This design was run with a modified .lib file in place of the original IHP SG13G2 PDK's. Gate delays, capacitances and power were changed (see the excerpt below), so these are not the results of the original IHP SG13G2. The PDK's .lef, .gds and wire RC files are unchanged.

--- src/rtl/uart_rx_controller.sv ---
// UART receive controller: generates the oversample tick, assembles data bits
// reported by the bit detector into bytes (LSB first), buffers good bytes in a
// small FIFO for the host and keeps sticky framing/overrun error flags.
module uart_rx_controller #(
  parameter int DIV_W      = 16,
  parameter int FIFO_DEPTH = 4
) (
  input  logic                          clk,
  input  logic                          rst_n,
  input  logic                          rx_en,
  input  logic [DIV_W-1:0]              baud_div,
  output logic                          sample_tick,
  input  logic                          bd_active_rx,
  input  logic                          bd_bit_ready,
  input  logic                          bd_rx_bit,
  input  logic                          bd_done,
  input  logic                          bd_framing_err,
  output logic [7:0]                    rx_data,
  output logic                          rx_valid,
  input  logic                          rx_ready,
  output logic [$clog2(FIFO_DEPTH):0]   fifo_count,
  output logic                          rx_busy,
  output logic                          frame_err,
  output logic                          overrun_err,
  input  logic                          err_clr
);

  localparam int PTR_W = $clog2(FIFO_DEPTH);
  localparam int CNT_W = PTR_W + 1;

  typedef enum logic [1:0] {
    DISABLED,
    WAIT_IDLE,
    IDLE,
    RECV
  } state_t;

  state_t state, state_next;

  logic [DIV_W-1:0] tick_cnt;
  logic             tick_hit;

  logic             in_recv;
  logic             start_frame;
  logic             take_bit;
  logic             frame_end;
  logic             frame_good;
  logic             frame_bad;

  logic [7:0]       shreg;
  logic [3:0]       bit_cnt;

  logic [7:0]       mem [FIFO_DEPTH];
  logic [PTR_W-1:0] wr_ptr;
  logic [PTR_W-1:0] rd_ptr;
  logic [CNT_W-1:0] count;
  logic             fifo_full;
  logic             pop;
  logic             push;
  logic             overflow;

  // Using >= lets a smaller divisor written mid-count fire at once instead of wrapping
  assign tick_hit    = rst_n && rx_en && (tick_cnt >= baud_div);
  assign sample_tick = tick_hit;

  // Oversample tick counter: held at zero while the receiver is disabled
  always_ff @(posedge clk) begin
    if (!rst_n || !rx_en) begin
      tick_cnt <= '0;
    end else if (tick_hit) begin
      tick_cnt <= '0;
    end else begin
      tick_cnt <= tick_cnt + DIV_W'(1);
    end
  end

  // FSM state register
  always_ff @(posedge clk) begin
    if (!rst_n) begin
      state <= DISABLED;
    end else begin
      state <= state_next;
    end
  end

  // FSM next state: WAIT_IDLE keeps us from joining a frame that is already underway
  always_comb begin
    state_next = state;
    case (state)
      DISABLED:  if (rx_en)         state_next = WAIT_IDLE;
      WAIT_IDLE: if (!bd_active_rx) state_next = IDLE;
      IDLE:      if (bd_active_rx)  state_next = RECV;
      RECV:      if (bd_done)       state_next = IDLE;
      default:                      state_next = DISABLED;
    endcase
    if (!rx_en) begin
      state_next = DISABLED;
    end
  end

  // FSM outputs: busy flag and the frame-start strobe that clears the assembler
  always_comb begin
    in_recv     = (state == RECV);
    rx_busy     = (state == RECV);
    start_frame = (state == IDLE) && (state_next == RECV);
  end

  assign take_bit   = in_recv && bd_bit_ready;
  assign frame_end  = in_recv && bd_done;
  assign frame_good = frame_end && (bit_cnt == 4'd8) && !bd_framing_err;
  assign frame_bad  = frame_end && !frame_good;

  // Byte assembly: shift right so the first received bit ends up in bit 0
  always_ff @(posedge clk) begin
    if (!rst_n || start_frame) begin
      shreg   <= '0;
      bit_cnt <= '0;
    end else if (take_bit) begin
      shreg <= {bd_rx_bit, shreg[7:1]};
      if (bit_cnt != 4'd8) begin
        bit_cnt <= bit_cnt + 4'd1;
      end
    end
  end

  assign fifo_full = (count == CNT_W'(FIFO_DEPTH));
  assign rx_valid  = (count != '0);
  assign rx_data   = mem[rd_ptr];
  assign fifo_count = count;
  assign pop       = rx_valid && rx_ready;
  assign push      = frame_good && (!fifo_full || pop);
  assign overflow  = frame_good && fifo_full && !pop;

  // Receive FIFO: a pop in the same cycle frees room for a push into a full FIFO
  always_ff @(posedge clk) begin
    if (!rst_n) begin
      wr_ptr <= '0;
      rd_ptr <= '0;
      count  <= '0;
      for (int i = 0; i < FIFO_DEPTH; i++) begin
        mem[i] <= '0;
      end
    end else begin
      if (push) begin
        mem[wr_ptr] <= shreg;
        wr_ptr      <= wr_ptr + PTR_W'(1);
      end
      if (pop) begin
        rd_ptr <= rd_ptr + PTR_W'(1);
      end
      case ({push, pop})
        2'b10:   count <= count + CNT_W'(1);
        2'b01:   count <= count - CNT_W'(1);
        default: count <= count;
      endcase
    end
  end

  // Sticky error flags: a new event in the clear cycle wins over the clear
  always_ff @(posedge clk) begin
    if (!rst_n) begin
      frame_err   <= 1'b0;
      overrun_err <= 1'b0;
    end else begin
      frame_err   <= frame_bad | (frame_err & ~err_clr);
      overrun_err <= overflow  | (overrun_err & ~err_clr);
    end
  end

endmodule

--- config.mk ---
export PLATFORM = ihp-sg13g2
export DESIGN_NAME = uart_rx_controller
export DESIGN_NICKNAME = d
export VERILOG_FILES = /design/src/rtl/uart_rx_controller.sv
export SDC_FILE = /design/constraint.sdc
export NUM_CORES = 1
export LEC_CHECK = 0
export BUFFER_PORTS_ARGS = -buffer_cell sg13g2_buf_2
export CAP_MARGIN = 15
export CORE_ASPECT_RATIO = 2
export CORE_MARGIN = 18
export CORE_UTILIZATION = 40
export DETAILED_ROUTE_END_ITERATION = 16
export LIB_FILES = /design/modified/sg13g2_stdcell_typ_1p20V_25C.lib
export PLACE_DENSITY = 0.63
export REMOVE_ABC_BUFFERS = 1
export SLEW_MARGIN = 15
export SYNTH_ARGS = -nofsm -noshare
export SYNTH_HDL_FRONTEND = slang
export SYNTH_SLANG_ARGS = --single-unit
--- constraint.sdc ---
create_clock -name clk -period 1.6 [get_ports clk]
set_input_delay 0.16 -clock clk [delete_from_list [all_inputs] [get_ports clk]]
set_output_delay 0.16 -clock clk [all_outputs]
set_load 0.02 [all_outputs]
--- ihp-sg13g2_excerpts/config.mk ---
# From ihp-sg13g2/config.mk (excerpt)
# The design's config.mk overrides what is set with ?=.
export DONT_USE_CELLS += \
sg13g2_lgcp_1 \
sg13g2_sighold \
sg13g2_slgcp_1 \
sg13g2_dfrbp_2
export MIN_ROUTING_LAYER    ?= Metal2
export MAX_ROUTING_LAYER    ?= Metal5
--- ihp-sg13g2_excerpts/tech.lef ---
# From ihp-sg13g2/lef/sg13g2_tech.lef (excerpt)
LAYER Metal1
  TYPE ROUTING ;
  DIRECTION HORIZONTAL ;
  PITCH 0.42 ;
  WIDTH 0.16 ;
END Metal1
LAYER Metal2
  TYPE ROUTING ;
  DIRECTION VERTICAL ;
  PITCH 0.48 ;
  WIDTH 0.20 ;
END Metal2
LAYER Metal3
  TYPE ROUTING ;
  DIRECTION HORIZONTAL ;
  PITCH 0.42 ;
  WIDTH 0.20 ;
END Metal3
LAYER Metal4
  TYPE ROUTING ;
  DIRECTION VERTICAL ;
  PITCH 0.48 ;
  WIDTH 0.20 ;
END Metal4
LAYER Metal5
  TYPE ROUTING ;
  DIRECTION HORIZONTAL ;
  PITCH 0.42 ;
  WIDTH 0.20 ;
END Metal5
# From ihp-sg13g2/lef/sg13g2_stdcell.lef (excerpt)
SITE CoreSite
  CLASS CORE ;
  SIZE 0.48 BY 3.78 ;
END CoreSite
--- ihp-sg13g2_excerpts/setRC.tcl ---
# From ihp-sg13g2/setRC.tcl (excerpt)
# Resistance in kohm and capacitance in pF, per um of wire. Final timing uses extracted values instead.
set_layer_rc -layer Metal2 -resistance 2.53519E-03 -capacitance 1.69121E-04
set_layer_rc -layer Metal3 -resistance 1.54329E-03 -capacitance 1.82832E-04
set_layer_rc -layer Metal4 -resistance 6.31424E-04 -capacitance 1.66454E-04
set_layer_rc -layer Metal5 -resistance 6.84051E-04 -capacitance 8.57431E-05
set_wire_rc -signal -resistance 2.07259E-03 -capacitance 1.73072E-04
set_wire_rc -clock -resistance 2.48603E-03 -capacitance 1.44812E-04
--- ihp-sg13g2_excerpts/modified/cells.lib ---
/* Modified .lib (not the original IHP SG13G2 values) */
/* Excerpt of the modified library that the flow read. It holds, for a selection of cell families,
   the type with the most total area after synthesis of the first run. It also covers part of the
   worst setup path after synthesis of the first run. Some of that path's arcs have their delay
   table, with only the index points near the path's slews and loads. Of an arc's conditions, only
   those that set its delay on the path are kept. Further tables are examples, with their first few
   index points only. Other cells, attributes and tables are omitted. */
/* /design/modified/sg13g2_stdcell_typ_1p20V_25C.lib (modified) */
library (sg13g2_stdcell_typ_1p20V_25C) {
  delay_model : table_lookup;
  capacitive_load_unit (1,pf);
  leakage_power_unit : "1pW";
  time_unit : "1ns";
  voltage_unit : "1V";
  nom_voltage : 1.2;
  power_lut_template (POWER_7x7ds1) {
    variable_1 : input_transition_time;
    variable_2 : total_output_net_capacitance;
  }
  lu_table_template (TIMING_DELAY_7x7ds1) {
    variable_1 : input_net_transition;
    variable_2 : total_output_net_capacitance;
  }
  power_lut_template (passive_POWER_7x1ds1) {
    variable_1 : input_transition_time;
  }
  cell (sg13g2_a21oi_1) {
    area : 9.072;
    cell_leakage_power : 101.885;
    pin (Y) {
      direction : "output";
      function : "!((A1*A2)+B1)";
      timing () {
        related_pin : "A1";
        timing_sense : negative_unate;
        timing_type : combinational;
        cell_rise (TIMING_DELAY_7x7ds1) {
          index_1 ("0.0186, 0.0966, 0.174");
          index_2 ("0.001, 0.0234, 0.039");
          values ( \
            "0.03659, 0.139388, 0.209614", \
            "0.0566653, 0.164706, 0.235263", \
            "0.0676545, 0.185993, 0.257447" \
          );
        }
      }
    }
    pin (A1) {
      direction : "input";
      capacitance : 0.00283308;
    }
    pin (A2) {
      direction : "input";
      capacitance : 0.00286652;
    }
    pin (B1) {
      direction : "input";
      capacitance : 0.00270559;
    }
  }
  cell (sg13g2_and2_1) {
    area : 9.072;
    cell_leakage_power : 115.592;
    pin (X) {
      direction : "output";
      function : "(A*B)";
    }
    pin (A) {
      direction : "input";
      capacitance : 0.00261884;
    }
    pin (B) {
      direction : "input";
      capacitance : 0.0026122;
    }
  }
  cell (sg13g2_and3_1) {
    area : 12.7008;
    pin (X) {
      direction : "output";
      function : "(A*B*C)";
      timing () {
        related_pin : "C";
        timing_sense : positive_unate;
        timing_type : combinational;
        cell_rise (TIMING_DELAY_7x7ds1) {
          index_1 ("0.0186, 0.0966, 0.174");
          index_2 ("0.001, 0.0234");
          values ( \
            "0.116352, 0.201506", \
            "0.14916, 0.235052", \
            "0.17264, 0.26018" \
          );
        }
      }
    }
    pin (A) {
      direction : "input";
      capacitance : 0.00261179;
    }
    pin (B) {
      direction : "input";
      capacitance : 0.00258984;
    }
    pin (C) {
      direction : "input";
      capacitance : 0.00259815;
    }
  }
  cell (sg13g2_buf_1) {
    area : 7.2576;
    cell_leakage_power : 134.587;
    pin (X) {
      direction : "output";
      function : "A";
    }
    pin (A) {
      direction : "input";
      capacitance : 0.00210495;
    }
  }
  cell (sg13g2_buf_4) {
    area : 14.5152;
    pin (X) {
      direction : "output";
      function : "A";
      timing () {
        related_pin : "A";
        timing_sense : positive_unate;
        timing_type : combinational;
        cell_fall (TIMING_DELAY_7x7ds1) {
          index_1 ("0.0186, 0.0966");
          index_2 ("0.001, 0.0936, 0.156");
          values ( \
            "0.0474579, 0.096251, 0.123165", \
            "0.0758823, 0.125442, 0.152475" \
          );
        }
      }
    }
    pin (A) {
      direction : "input";
      capacitance : 0.003443;
    }
  }
  cell (sg13g2_buf_8) {
    area : 23.5872;
    pin (X) {
      direction : "output";
      function : "A";
      timing () {
        related_pin : "A";
        timing_sense : positive_unate;
        timing_type : combinational;
        cell_rise (TIMING_DELAY_7x7ds1) {
          index_1 ("0.174, 0.3294");
          index_2 ("0.001, 0.1872");
          values ( \
            "0.0898898, 0.147635", \
            "0.116921, 0.178058" \
          );
        }
      }
    }
    pin (A) {
      direction : "input";
      capacitance : 0.00796618;
    }
  }
  cell (sg13g2_dfrbpq_1) {
    area : 48.9888;
    cell_leakage_power : 530.937;
    pin (Q) {
      direction : "output";
      function : "IQ";
      timing () {
        related_pin : "CLK";
        timing_sense : non_unate;
        timing_type : rising_edge;
        cell_rise (TIMING_DELAY_7x7ds1) {
          index_1 ("0.0186, 0.0966");
          index_2 ("0.001, 0.0234, 0.039");
          values ( \
            "0.103166, 0.146227, 0.174816", \
            "0.127963, 0.171403, 0.200068" \
          );
        }
      }
    }
    pin (CLK) {
      direction : "input";
      capacitance : 0.00232653;
      internal_power () {
        rise_power (passive_POWER_7x1ds1) {
          index_1 ("0.0186, 0.0966, 0.174");
          values ( \
            "0.0165702, 0.0159907, 0.0160303" \
          );
        }
      }
    }
    pin (D) {
      direction : "input";
      capacitance : 0.00119248;
    }
    pin (RESET_B) {
      direction : "input";
      capacitance : 0.00427279;
    }
    ff (IQ,IQN) {
      clear : "RESET_B'";
      clocked_on : "CLK";
      next_state : "D";
    }
  }
  cell (sg13g2_inv_1) {
    area : 5.4432;
    cell_leakage_power : 78.124;
    pin (Y) {
      direction : "output";
      function : "!(A)";
      timing () {
        related_pin : "A";
        timing_sense : negative_unate;
        timing_type : combinational;
        cell_rise (TIMING_DELAY_7x7ds1) {
          index_1 ("0.0186, 0.0966");
          index_2 ("0.001, 0.0234, 0.039");
          values ( \
            "0.0178913, 0.0738603, 0.111479", \
            "0.0346551, 0.11082, 0.149938" \
          );
        }
      }
    }
    pin (A) {
      direction : "input";
      capacitance : 0.00240866;
    }
  }
  cell (sg13g2_mux4_1) {
    area : 38.1024;
    cell_leakage_power : 483.574;
    pin (X) {
      direction : "output";
      function : "(A0*(!S0*!S1))+(A1*(S0*!S1))+(A2*(!S0*S1))+(A3*(S0*S1))";
      timing () {
        related_pin : "A0";
        timing_sense : positive_unate;
        timing_type : combinational;
        cell_rise (TIMING_DELAY_7x7ds1) {
          index_1 ("0.0186, 0.0966, 0.174");
          index_2 ("0.001, 0.0234, 0.039");
          values ( \
            "0.137493, 0.217175, 0.262142", \
            "0.170446, 0.250263, 0.295247", \
            "0.198003, 0.278768, 0.323773" \
          );
        }
      }
    }
    pin (A0) {
      direction : "input";
      capacitance : 0.0019755;
    }
    pin (A1) {
      direction : "input";
      capacitance : 0.00195942;
    }
    pin (A2) {
      direction : "input";
      capacitance : 0.00197455;
    }
    pin (A3) {
      direction : "input";
      capacitance : 0.0020184;
    }
    pin (S0) {
      direction : "input";
      capacitance : 0.00585663;
    }
    pin (S1) {
      direction : "input";
      capacitance : 0.00356282;
    }
  }
  cell (sg13g2_nand2_1) {
    area : 7.2576;
    cell_leakage_power : 63.3716;
    pin (Y) {
      direction : "output";
      function : "!(A*B)";
      internal_power () {
        related_pin : "B";
        rise_power (POWER_7x7ds1) {
          index_1 ("0.0186, 0.0966");
          index_2 ("0.001, 0.0234");
          values ( \
            "0.00260868, 0.00280599", \
            "0.00240467, 0.00262394" \
          );
        }
      }
    }
    pin (A) {
      direction : "input";
      capacitance : 0.00225103;
    }
    pin (B) {
      direction : "input";
      capacitance : 0.00232293;
    }
  }
  cell (sg13g2_nand2b_1) {
    area : 9.072;
    pin (Y) {
      direction : "output";
      function : "!(!A_N*B)";
      timing () {
        related_pin : "A_N";
        timing_sense : positive_unate;
        timing_type : combinational;
        cell_fall (TIMING_DELAY_7x7ds1) {
          index_1 ("0.0186, 0.0966, 0.174");
          index_2 ("0.001, 0.0234");
          values ( \
            "0.0751804, 0.190423", \
            "0.11383, 0.229784", \
            "0.137808, 0.254119" \
          );
        }
      }
    }
    pin (A_N) {
      direction : "input";
      capacitance : 0.0017489;
    }
    pin (B) {
      direction : "input";
      capacitance : 0.00235979;
    }
  }
  cell (sg13g2_nand4_1) {
    area : 10.8864;
    pin (Y) {
      direction : "output";
      function : "!(A*B*C*D)";
      timing () {
        related_pin : "D";
        timing_sense : negative_unate;
        timing_type : combinational;
        cell_fall (TIMING_DELAY_7x7ds1) {
          index_1 ("0.0186, 0.0966, 0.174");
          index_2 ("0.001, 0.0234");
          values ( \
            "0.0995476, 0.313068", \
            "0.130553, 0.347982", \
            "0.1518, 0.376123" \
          );
        }
      }
    }
    pin (A) {
      direction : "input";
      capacitance : 0.0022394;
    }
    pin (B) {
      direction : "input";
      capacitance : 0.00234807;
    }
    pin (C) {
      direction : "input";
      capacitance : 0.00236267;
    }
    pin (D) {
      direction : "input";
      capacitance : 0.00233949;
    }
  }
  cell (sg13g2_nor3_1) {
    area : 9.072;
    cell_leakage_power : 69.4114;
    pin (Y) {
      direction : "output";
      function : "!(A+B+C)";
    }
    pin (A) {
      direction : "input";
      capacitance : 0.00252922;
    }
    pin (B) {
      direction : "input";
      capacitance : 0.0025387;
    }
    pin (C) {
      direction : "input";
      capacitance : 0.00243496;
    }
  }
  cell (sg13g2_nor4_2) {
    area : 21.7728;
    pin (Y) {
      direction : "output";
      function : "!(A+B+C+D)";
      timing () {
        related_pin : "D";
        timing_sense : negative_unate;
        timing_type : combinational;
        cell_rise (TIMING_DELAY_7x7ds1) {
          index_1 ("0.0186, 0.0966");
          index_2 ("0.001, 0.0468");
          values ( \
            "0.0448314, 0.244738", \
            "0.0623068, 0.263182" \
          );
        }
      }
    }
    pin (A) {
      direction : "input";
      capacitance : 0.00483746;
    }
    pin (B) {
      direction : "input";
      capacitance : 0.00480241;
    }
    pin (C) {
      direction : "input";
      capacitance : 0.00476453;
    }
    pin (D) {
      direction : "input";
      capacitance : 0.00464853;
    }
  }
  cell (sg13g2_o21ai_1) {
    area : 9.072;
    cell_leakage_power : 110.177;
    pin (Y) {
      direction : "output";
      function : "!((A1+A2)*B1)";
      timing () {
        related_pin : "B1";
        timing_sense : negative_unate;
        timing_type : combinational;
        when : "(!A1 * A2)";
        cell_rise (TIMING_DELAY_7x7ds1) {
          index_1 ("0.0186, 0.0966");
          index_2 ("0.001, 0.0234, 0.039");
          values ( \
            "0.0167752, 0.0664723, 0.0999366", \
            "0.0319949, 0.0942438, 0.128436" \
          );
        }
      }
      internal_power () {
        related_pin : "B1";
        rise_power (POWER_7x7ds1) {
          index_1 ("0.0186, 0.0966, 0.174");
          index_2 ("0.001, 0.0234");
          values ( \
            "0.00257195, 0.00335189", \
            "0.00233903, 0.00299344", \
            "0.00256422, 0.00277375" \
          );
        }
      }
    }
    pin (A1) {
      direction : "input";
      capacitance : 0.00276467;
    }
    pin (A2) {
      direction : "input";
      capacitance : 0.00273929;
    }
    pin (B1) {
      direction : "input";
      capacitance : 0.0026319;
    }
  }
  cell (sg13g2_or2_1) {
    area : 9.072;
    cell_leakage_power : 137.874;
    pin (X) {
      direction : "output";
      function : "(A+B)";
      timing () {
        related_pin : "A";
        timing_sense : positive_unate;
        timing_type : combinational;
        cell_rise (TIMING_DELAY_7x7ds1) {
          index_1 ("0.0186, 0.0966, 0.174");
          index_2 ("0.001, 0.0234");
          values ( \
            "0.0349474, 0.0758514", \
            "0.0579888, 0.0992174", \
            "0.0728481, 0.114616" \
          );
        }
      }
    }
    pin (A) {
      direction : "input";
      capacitance : 0.00244406;
    }
    pin (B) {
      direction : "input";
      capacitance : 0.00227415;
    }
  }
  cell (sg13g2_tiehi) {
    area : 7.2576;
    cell_leakage_power : 38.3236;
    pin (L_HI) {
      direction : "output";
      function : "1";
    }
  }
  cell (sg13g2_xor2_1) {
    area : 14.5152;
    cell_leakage_power : 144.157;
    pin (X) {
      direction : "output";
      function : "(A^B)";
      timing () {
        related_pin : "A";
        timing_sense : non_unate;
        timing_type : combinational;
        cell_rise (TIMING_DELAY_7x7ds1) {
          index_1 ("0.0186, 0.0966");
          index_2 ("0.001, 0.0234");
          values ( \
            "0.0375848, 0.122027", \
            "0.0558973, 0.143211" \
          );
        }
      }
    }
    pin (A) {
      direction : "input";
      capacitance : 0.00494093;
    }
    pin (B) {
      direction : "input";
      capacitance : 0.00441662;
    }
  }
}
Results with the modified .lib:
-- After elaboration in Yosys (flattened, before gate mapping)
Memory sizes are Yosys's and may differ from the RTL's. A register that Yosys moved wholly into a read port is not among the register bits.
Cells that the tools add are included.
- flip-flop bits (word level): 39
- memory bits (writable): 32
- input bits: 26
- output and inout port bits: 16
- memories: 1
- add/sub/neg operators: 6
- magnitude comparators: 1
- eq/ne operators: 9
- multiplexer cells: 15
- bitwise logic cells: 5
- reductions and logical operators: 27
- memories (name ; depth ; bits a word ; rd ports ; clocked after memory_dff ; wr ports ; RTL line ; RTL):
    mem ; 4 ; 8 ; 1 ; 1 ; 4 ; 53 ; logic [7:0] mem [FIFO_DEPTH];
- operator list (kind ; count):
    16-bit by 1-bit adder with 16-bit output, second input constant ; 1
    16-bit greater-or-equal comparator ; 1
    2-bit two-way mux ; 7
    1-bit logical AND ; 12
    2-bit == test, second input constant ; 4
    8-bit two-way mux ; 1
    2-bit one-hot mux with 4 select lines ; 1
    8-bit OR reduction ; 1
    1-bit zero test ; 6
    3-bit one-hot mux with 2 select lines ; 1
    1-bit two-way mux ; 5
    2-bit by 1-bit adder with 2-bit output, second input constant ; 2
    4-bit by 1-bit adder with 4-bit output, second input constant ; 1
    2-bit by 1-bit == test with 1-bit output, second input constant ; 2
    4-bit == test, second input constant ; 1
    4-bit inequality test, second input constant ; 1
    3-bit by 1-bit adder with 3-bit output, second input constant ; 1
    3-bit == test, second input constant ; 1
    1-bit logical OR ; 3
    3-bit nonzero test ; 1
    3-bit by 1-bit subtractor with 3-bit output, second input constant ; 1
    1-bit AND ; 2
    2-bit zero test ; 1
    1-bit OR ; 2
    4 further kinds ; 4

-- Depth between registers and ports, before layout
Gate-level depths: netlist of the first run.
- word-level depth: 10
- depth in mapped cells: 9

-- Least setup slack after synthesis of the first run
OpenSTA, ideal clock, no wires.
- path type: input to register
- from: in bd_done
- to: mem mem[0][5]
- library setup time: 0.079 ns
- data arrival time: 0.930 ns
- data required time: 1.521 ns
- slack: 0.590 ns
- cell stages on the path: 8
- path buffers: 2
- cells stage by stage: and3_1 -> nand4_1 -> buf_4 -> nand2b_1 -> nor4_2 -> buf_8 -> nand2_2 -> o21ai_1
- RTL lines (what ; RTL line ; RTL):
    start, declared ; 16 ; input logic bd_done,
    end, declared ; 53 ;

-- Cells and area after synthesis of the first run, for the excerpt's cell types
- instances and area (library cell ; count ; area of all instances (um^2)):
    dfrbpq_1 ; 73 ; 3576.2
    nand2_1 ; 52 ; 377.4
    o21ai_1 ; 41 ; 372.0
    mux4_1 ; 8 ; 304.8
    nor3_1 ; 24 ; 217.7
    xor2_1 ; 13 ; 188.7
    a21oi_1 ; 19 ; 172.4
    buf_1 ; 17 ; 123.4
    inv_1 ; 22 ; 119.8
    nand2b_1 ; 13 ; 117.9
    nand4_1 ; 6 ; 65.3
    buf_4 ; 2 ; 29.0
    and2_1 ; 3 ; 27.2
    or2_1 ; 3 ; 27.2
    and3_1 ; 2 ; 25.4
    buf_8 ; 1 ; 23.6
    nor4_2 ; 1 ; 21.8
    tiehi ; 1 ; 7.3
    other types (14) ; 96 ; 965.2
    total ; 397 ; 6762.2

-- Cell delays on the worst setup path before layout of the first run
OpenSTA, ideal clock, no wires.
- path type: input to register
- input arrival: 0.1600 ns
- arc by arc (library cell ; timing arc ; edges ; input transition (ns) ; output load (pF) ; arc delay (ns)):
    and3_1 ; C->X ; rise->rise ; 0.0000 ; 0.0053 ; 0.1250
    nand4_1 ; D->Y ; rise->fall ; 0.0467 ; 0.0033 ; 0.1328
    buf_4 ; A->X ; fall->fall ; 0.0933 ; 0.0206 ; 0.0851
    nand2b_1 ; A_N->Y ; fall->fall ; 0.0250 ; 0.0071 ; 0.1096
    nor4_2 ; D->Y ; fall->rise ; 0.0667 ; 0.0226 ; 0.1501
    buf_8 ; A->X ; rise->rise ; 0.1794 ; 0.0320 ; 0.1005
    nand2_2 ; B->Y ; rise->fall ; 0.0278 ; 0.0026 ; 0.0478
    o21ai_1 ; B1->Y ; fall->rise ; 0.0306 ; 0.0012 ; 0.0195
- data arrival time: 0.9304 ns
- data required time: 1.5207 ns
- slack: 0.5904 ns

Results with the modified .lib:
==> reports/qor.json, run 1 <==
{
  "crit_chain": {"value": "and3_1 > nand4_1 > nor2b_2 > nand4_1 > buf_1 > buf_1 > buf_1 > nand3_1 > o21ai_1"},
  "synth_sequential_area_ratio": {"value": 0.5288},
  "holdBufCountCts": {"value": 0},
  "cell_area_after_synthesis": {"value": 6762, "unit": "um2"},
  "wl_per_instance": {"value": 21.34, "unit": "um"},
  "final.setup.worst_slack": {"value": 0.3746, "unit": "ns"},
  "setup_total_negative_slack": {"value": 0, "unit": "ns"},
  "start_util": {"value": 0.4065},
  "synth.top_cells.by_area": {"value": "sg13g2_dfrbpq_1, sg13g2_nand2_1, sg13g2_o21ai_1"},
  "detail_route.vias_per_cell": {"value": 5.480},
  "drt.antenna.violating_nets": {"value": 0},
  "cts_resized": {"value": 0},
  "gate_family_responsible_for_the_most_delay_along_the_worst_path": {"value": "simple AND/OR/NAND/NOR gates"},
  "globalplace.congestion": {"value": 0.5405},
  "worst_hold_path_type": {"value": "input pin to register"},
  "finish.net_count": {"value": 559},
  "setup_viol_count_final": {"value": 0},
  "clk_path_buf_depth": {"value": 2},
  "cts_inserted_buffers": {"value": 17},
  "critical_path.max_stage_delay": {"value": 0.18, "unit": "ns"},
  "wirelength": {"value": 11.48, "unit": "mm"},
  "clk_skew": {"value": 0.005490, "unit": "ns"},
  "top_level_i_o_count": {"value": 42},
  "worst-slew-pin-transition": {"value": 0.2865, "unit": "ns"},
  "grt_antenna_before_repair": {"value": 0},
  "dp_hpwl": {"value": 9.288, "unit": "mm"},
  "critical_path.slowest_cell": {"value": "sg13g2_nand4_1"},
  "synth_flop_cell": {"value": "sg13g2_dfrbpq_1"},
  "synth-warning-count": {"value": 1},
  "combinationalPowerShare": {"value": 0.016},
  "clk_pin_slew": {"value": 0.02, "unit": "ns"},
  "buffer_ports.inserted": {"value": 41},
  "utilization": {"value": 0.5092},
  "cap_viol_max_count": {"value": 0},
  "top_layer_used": {"value": "Metal4"},
  "die-area": {"value": 28130, "unit": "um2"},
  "ir_worst_vdd": {"value": 8.089, "unit": "mV"},
  "area.growth.synth_to_final": {"value": 25.25, "unit": "%"},
  "cp.depth": {"value": 9},
  "drc_errors": {"value": 0},
  "reg2regPathDepth": {"value": 9},
  "core_region_area": {"value": 16630, "unit": "um2"},
  "period_share": {"value": 0.7659},
  "power.total": {"value": 6.798, "unit": "mW"},
  "failing_checks": {"value": "max-fanout violations"},
  "htreeDepth": {"value": 4},
  "power_switching": {"value": 0.6078, "unit": "mW"},
  "tritoncts": {"value": "done"},
  "grt_max_degree": {"value": 17},
  "finalHoldViolations": {"value": 0},
  "slew_violations": {"value": 0},
  "grt_pass1_wl": {"value": 18.58, "unit": "mm"},
  "synth_cells": {"value": 397},
  "synthDominantAreaCellType": {"value": "sg13g2_dfrbpq_1"},
  "p_leak": {"value": 400.1, "unit": "nW"},
  "layout.filler_cells": {"value": 986},
  "die_h": {"value": 219.9, "unit": "um"},
  "grt_overflow": {"value": 0},
  "drt_first_iter_violations": {"value": 97},
  "synthDistinctLibCells": {"value": 32},
  "global_route.usage.total": {"value": 0.05936},
  "crit_path_frequent_cell": {"value": "sg13g2_buf_1"},
  "metal4_length": {"value": 242, "unit": "um"},
  "post-cts-setup-buffer-count": {"value": 0},
  "cts_root_buf": {"value": "sg13g2_buf_8"},
  "synth_top_cells_by_count": {"value": "sg13g2_dfrbpq_1, sg13g2_nand2_1, sg13g2_o21ai_1"},
  "final_critical_path_time_including_i_o_delays_and_setup": {"value": 1.225, "unit": "ns"},
  "diodes": {"value": 0},
  "metal2Wirelength": {"value": 6.733, "unit": "mm"},
  "critical_path_class": {"value": "register to register"},
  "max-slew-margin-rel": {"value": 0.8857},
  "metal3_length": {"value": 4.504, "unit": "mm"},
  "worstPathMaxFanout": {"value": 8},
  "worst-endpoint-arrival": {"value": 1.35, "unit": "ns"},
  "drv_fanout": {"value": 1},
  "drt-pass1-iter-count": {"value": 4},
  "mean_instance_size_in_the_synthesized_netlist": {"value": 17.03, "unit": "um2"},
  "worstSetupStartpointType": {"value": "register"},
  "placement.setup.worst_slack": {"value": 0.3270, "unit": "ns"},
  "clkSinkCount": {"value": 73},
  "timing.fmax": {"value": 816.1, "unit": "MHz"},
  "post_route_cells_drive_above_1_share": {"value": 0.1375},
  "via_count": {"value": 2948},
  "yosys.area.top_type_share": {"value": 0.5288},
  "cellInternalPower": {"value": 6.189, "unit": "mW"},
  "netSwitchingFraction": {"value": 0.08941},
  "dpl-instance-area": {"value": 7657, "unit": "um2"},
  "hold_slack": {"value": 0.1065, "unit": "ns"},
  "worst-endpoint-required": {"value": 1.73, "unit": "ns"},
  "grt_pass1_vias": {"value": 3031},
  "seq_power_share": {"value": 0.549},
  "dpl.cell_count": {"value": 514},
  "die_width": {"value": 127.9, "unit": "um"},
  "endpoint_kind": {"value": "register"},
  "run_status": {"value": "complete, but fails checks"},
  "powerDensity": {"value": 802.6, "unit": "nW/um2"},
  "postLayoutCellArea": {"value": 8470, "unit": "um2"},
  "synth-seq-cells": {"value": 73},
  "worst_hold_path.num_cells": {"value": 3},
  "grt_setup_unrepaired": {"value": "false"},
  "clock_latency": {"value": 0.20, "unit": "ns"},
  "yosysMostFrequentCell": {"value": "sg13g2_dfrbpq_1"},
  "pwr-share-clk": {"value": 0.435},
  "floorplan.tapcells": {"value": 0},
  "timing.critical_path.buf_inv": {"value": 3},
  "fin_cells": {"value": 538},
  "core.rowCount": {"value": 48}
}
cells in the final DEF, fill, tap and decap left out, types with 2 or more instances in the layout:
cell type / count
sg13g2_a21o_1: 2
sg13g2_a21oi_1: 19
sg13g2_a221oi_1: 5
sg13g2_and2_1: 3
sg13g2_and3_1: 2
sg13g2_buf_1: 23
sg13g2_buf_16: 16
sg13g2_buf_2: 51
sg13g2_dfrbpq_1: 73
sg13g2_inv_1: 22
sg13g2_mux4_1: 8
sg13g2_nand2_1: 52
sg13g2_nand2_2: 2
sg13g2_nand2b_1: 13
sg13g2_nand3_1: 34
sg13g2_nand3b_1: 4
sg13g2_nand4_1: 6
sg13g2_nor2_1: 18
sg13g2_nor2b_1: 13
sg13g2_nor3_1: 24
sg13g2_o21ai_1: 41
sg13g2_or2_1: 3
sg13g2_tiehi: 73
sg13g2_xnor2_1: 11
sg13g2_xor2_1: 13
layer usage:
metal / GRT usage / vias up
Metal1: - / 1632
Metal2: 0.1595 / 1283
Metal3: 0.08495 / 33
Metal4: 0.0006576 / 0
Metal5: 0 / -
registers in the layout, indices dropped and copies added (netlist names), named ones only:
register	flops
rd_ptr	2
frame_err	1
shreg	8
overrun_err	1
state	2
tick_cnt	16
bit_cnt	4
mem	32
fifo_count	3
wr_ptr	2
worst reg2reg max path, delay by kind of cell (launching register included):
| family | cells | stage delay [ns] |
|---|---|---|
| compound gates | 1 | 0.03 |
| buf+inv | 3 | 0.29 |
| flops | 1 | 0.14 |
| simple gates | 5 | 0.68 |
worst paths after layout:
path / startpoint / to / slack (ns)
max: state[1] / mem[2][3] / 0.37
min: bd_rx_bit / shreg[7] / 0.11
max reg2reg: state[1] / mem[2][3] / 0.37
min reg2reg: mem[2][1] / mem[2][1] / 0.20
area by class of cell:
cell class / instances / area [um2] / share of cell area
clock buffer: 24 / 812.9 / 0.09597
inverter: 22 / 119.8 / 0.01414
multi-input combinational: 279 / 2865 / 0.3383
sequential: 73 / 3576 / 0.4222
tie: 73 / 529.8 / 0.06255
timing repair buffer: 67 / 566.1 / 0.06684
cell families after synthesis:
| logic type | Yosys count | share of synthesized area |
|---|---|---|
| AND/OR/NAND/NOR | 179 | 0.2305 |
| AO/OA/AOI/OAI | 68 | 0.09659 |
| multiplexers | 8 | 0.04508 |
| XOR/XNOR | 24 | 0.05152 |
| other | 1 | 0.001073 |
| flip-flops | 73 | 0.5288 |
| buffers and inverters | 44 | 0.04642 |
power by group through the flow:
stage	Combinational [mW]	Clock, mW	Sequential [mW]
global placement	0.107	0	3.75
global route	0.124	3.08	3.73
detailed placement	0.109	0	3.75
CTS	0.109	3.00	3.73
floorplan	0.0519	0	3.75
finish	0.111	2.96	3.73
Power figures use the tool's default switching activity.
==> run 2, diff against run 1 <==
clock period = 1.3 ns   (was 1.6 ns; I/O delays follow)
Results with the modified .lib:
==> reports/qor.json, run 2 (synthesized netlist as in run 1, its figures left out) <==
{
  "largest_register_ffs": {"value": 32, "change": "unchanged"},
  "buffer_ports.inserted": {"value": 41, "change": "unchanged"},
  "slew_violations": {"value": 0, "change": "unchanged"},
  "cts_root_buf": {"value": "sg13g2_buf_8", "change": "unchanged"},
  "drt.antenna.violating_nets": {"value": 0, "change": "unchanged"},
  "global_route.usage.total": {"value": 0.06078, "change": "was 0.05936"},
  "failing_checks": {"value": "max-fanout violations", "change": "unchanged"},
  "post-cts-setup-buffer-count": {"value": 0, "change": "unchanged"},
  "timing.fmax": {"value": 861.7, "unit": "MHz", "change": "was 816.1 MHz"},
  "timing.rr.start": {"value": "state[1]", "change": "unchanged"},
  "timing.hold.worst.start": {"value": "bd_rx_bit", "change": "unchanged"},
  "powerDensity": {"value": 987.6, "unit": "nW/um2", "change": "was 802.6 nW/um2"},
  "start_util": {"value": 0.4065, "change": "unchanged"},
  "most-common-layout-cells": {"value": "sg13g2_dfrbpq_1, sg13g2_tiehi, sg13g2_nand2_1", "change": "unchanged"},
  "grt_setup_unrepaired": {"value": "false", "change": "unchanged"},
  "cts_resized": {"value": 0, "change": "unchanged"},
  "sequential_cell_area": {"value": 3576, "unit": "um2", "change": "unchanged"},
  "endpoint_kind": {"value": "register", "change": "unchanged"},
  "cap_viol_max_count": {"value": 0, "change": "unchanged"},
  "critical_path_class": {"value": "register to register", "change": "unchanged"},
  "grt_pass1_wl": {"value": 18.78, "unit": "mm", "change": "was 18.58 mm"},
  "drc_errors": {"value": 0, "change": "unchanged"},
  "power.total": {"value": 8.384, "unit": "mW", "change": "was 6.798 mW"},
  "grt_overflow": {"value": 0, "change": "unchanged"},
  "clk_path_buf_depth": {"value": 2, "change": "unchanged"},
  "grt_antenna_before_repair": {"value": 0, "change": "unchanged"},
  "finalHoldViolations": {"value": 0, "change": "unchanged"},
  "worst-endpoint-required": {"value": 1.43, "unit": "ns", "change": "was 1.73 ns"},
  "core.rowCount": {"value": 48, "change": "unchanged"},
  "ir_worst_vdd": {"value": 8.353, "unit": "mV", "change": "was 8.089 mV"},
  "run_status": {"value": "complete, but fails checks", "change": "unchanged"},
  "clkSinkCount": {"value": 73, "change": "unchanged"},
  "worst-endpoint-arrival": {"value": 1.29, "unit": "ns", "change": "was 1.35 ns"},
  "core_region_area": {"value": 16630, "unit": "um2", "change": "unchanged"},
  "wl_per_instance": {"value": 21.31, "unit": "um", "change": "was 21.34 um"},
  "worst-slew-pin-transition": {"value": 0.2110, "unit": "ns", "change": "was 0.2865 ns"},
  "dp_hpwl": {"value": 9.215, "unit": "mm", "change": "was 9.288 mm"},
  "cts_inserted_buffers": {"value": 17, "change": "unchanged"},
  "worst_hold_path_type": {"value": "input pin to register", "change": "unchanged"},
  "final_critical_path_time_including_i_o_delays_and_setup": {"value": 1.161, "unit": "ns", "change": "was 1.225 ns"},
  "worstSetupStartpointType": {"value": "register", "change": "unchanged"},
  "drt-pass1-iter-count": {"value": 4, "change": "unchanged"},
  "tritoncts": {"value": "done", "change": "unchanged"},
  "post_route_cells_drive_above_1_share": {"value": 0.1349, "change": "was 0.1375"},
  "die-area": {"value": 28130, "unit": "um2", "change": "unchanged"},
  "max_flop_register": {"value": "mem", "change": "unchanged"},
  "drv_fanout": {"value": 1, "change": "unchanged"},
  "worstSetupStartpoint": {"value": "state[1]", "change": "unchanged"},
  "finish.net_count": {"value": 562, "change": "was 559"},
  "floorplan.tapcells": {"value": 0, "change": "unchanged"},
  "period_share": {"value": 0.8927, "change": "was 0.7659"},
  "grt_pass1_vias": {"value": 3056, "change": "was 3031"},
  "drt_first_iter_violations": {"value": 79, "change": "was 97"},
  "detail_route.vias_per_cell": {"value": 5.479, "change": "was 5.480"},
  "max-slew-margin-rel": {"value": 0.9159, "change": "was 0.8857"},
  "clock_latency": {"value": 0.21, "unit": "ns", "change": "was 0.20 ns"},
  "wirelength": {"value": 11.53, "unit": "mm", "change": "was 11.48 mm"},
  "via_count": {"value": 2964, "change": "was 2948"},
  "hold_slack": {"value": 0.08133, "unit": "ns", "change": "was 0.1065 ns"},
  "multi_input_area": {"value": 2865, "unit": "um2", "change": "unchanged"},
  "globalplace.congestion": {"value": 0.5355, "change": "was 0.5405"},
  "layout.filler_cells": {"value": 964, "change": "was 986"},
  "die_width": {"value": 127.9, "unit": "um", "change": "unchanged"},
  "setup_viol_count_final": {"value": 0, "change": "unchanged"},
  "reg.largest.list": {"value": "mem x32, tick_cnt x16, shreg x8", "change": "unchanged"},
  "holdBufCountCts": {"value": 0, "change": "unchanged"},
  "worstPathMaxFanout": {"value": 8, "change": "unchanged"},
  "htreeDepth": {"value": 4, "change": "unchanged"},
  "clk_skew": {"value": 0.006322, "unit": "ns", "change": "was 0.005490 ns"},
  "top_level_i_o_count": {"value": 42, "change": "unchanged"},
  "diodes": {"value": 0, "change": "unchanged"},
  "grt_max_degree": {"value": 17, "change": "unchanged"},
  "die_h": {"value": 219.9, "unit": "um", "change": "unchanged"},
  "clk_pin_slew": {"value": 0.02, "unit": "ns", "change": "about the same"},
  "area.growth.synth_to_final": {"value": 25.54, "unit": "%", "change": "was 25.25%"},
  "p_leak": {"value": 401.2, "unit": "nW", "change": "was 400.1 nW"}
}
[run 2: area by class of cell]
class,instances,share of cell area
Clock buffer,24,0.09575
Inverter,22,0.01411
Multi-Input combinational cell,279,0.3375
Sequential cell,73,0.4212
Tie cell,73,0.06241
Timing Repair Buffer,70,0.06903
[run 2: final timing paths]
check,depth (start not counted),to,slack (ns)
worst max-delay path,8,mem[2][6],0.14
worst min-delay path,3,shreg[7],0.08
worst max register to register,8,mem[2][6],0.14
worst min register to register,2,mem[0][5],0.20
[run 2: critical path, stage by stage, from the launching register on]
cell and delay, ns:
sg13g2_dfrbpq_1 0.14, sg13g2_and3_1 0.16, sg13g2_nand4_1 0.20, sg13g2_nor2b_2 0.09, sg13g2_nand4_1 0.15, sg13g2_buf_1 0.12
sg13g2_buf_1 0.11, sg13g2_nand3_1 0.08, sg13g2_o21ai_1 0.04
[run 2: routing by layer]
layer   GRT usage  up-vias  part of all wire  wire length, um
Metal2     0.1654     1285              0.60             6862
Metal5          0        -                 0                0
Metal4   0.001973        0             0.020              234
Metal3    0.08430       40              0.38             4430
Metal1          -     1639                 -                -
[run 2: stage by stage]
step	setup TNS [ns]	instance area (um2)	worst slack, ns	utilization	instances
floorplan	-0.9929	7091	-0.1241	-	447
global placement	0	7677	0.1388	0.4615	517
detailed placement	0	7677	0.1241	0.4615	517
CTS	0	8490	0.1101	0.5104	541
global route	0	8490	0.01803	0.5104	541
finish	0	8490	0.1395	0.5104	541
[run 2: report_power, final]
group,internal [mW],switching [mW]
clock,2.96,0.693
combinational,0.0692,0.0686
sequential,4.58,0.00427
total,7.62,0.765
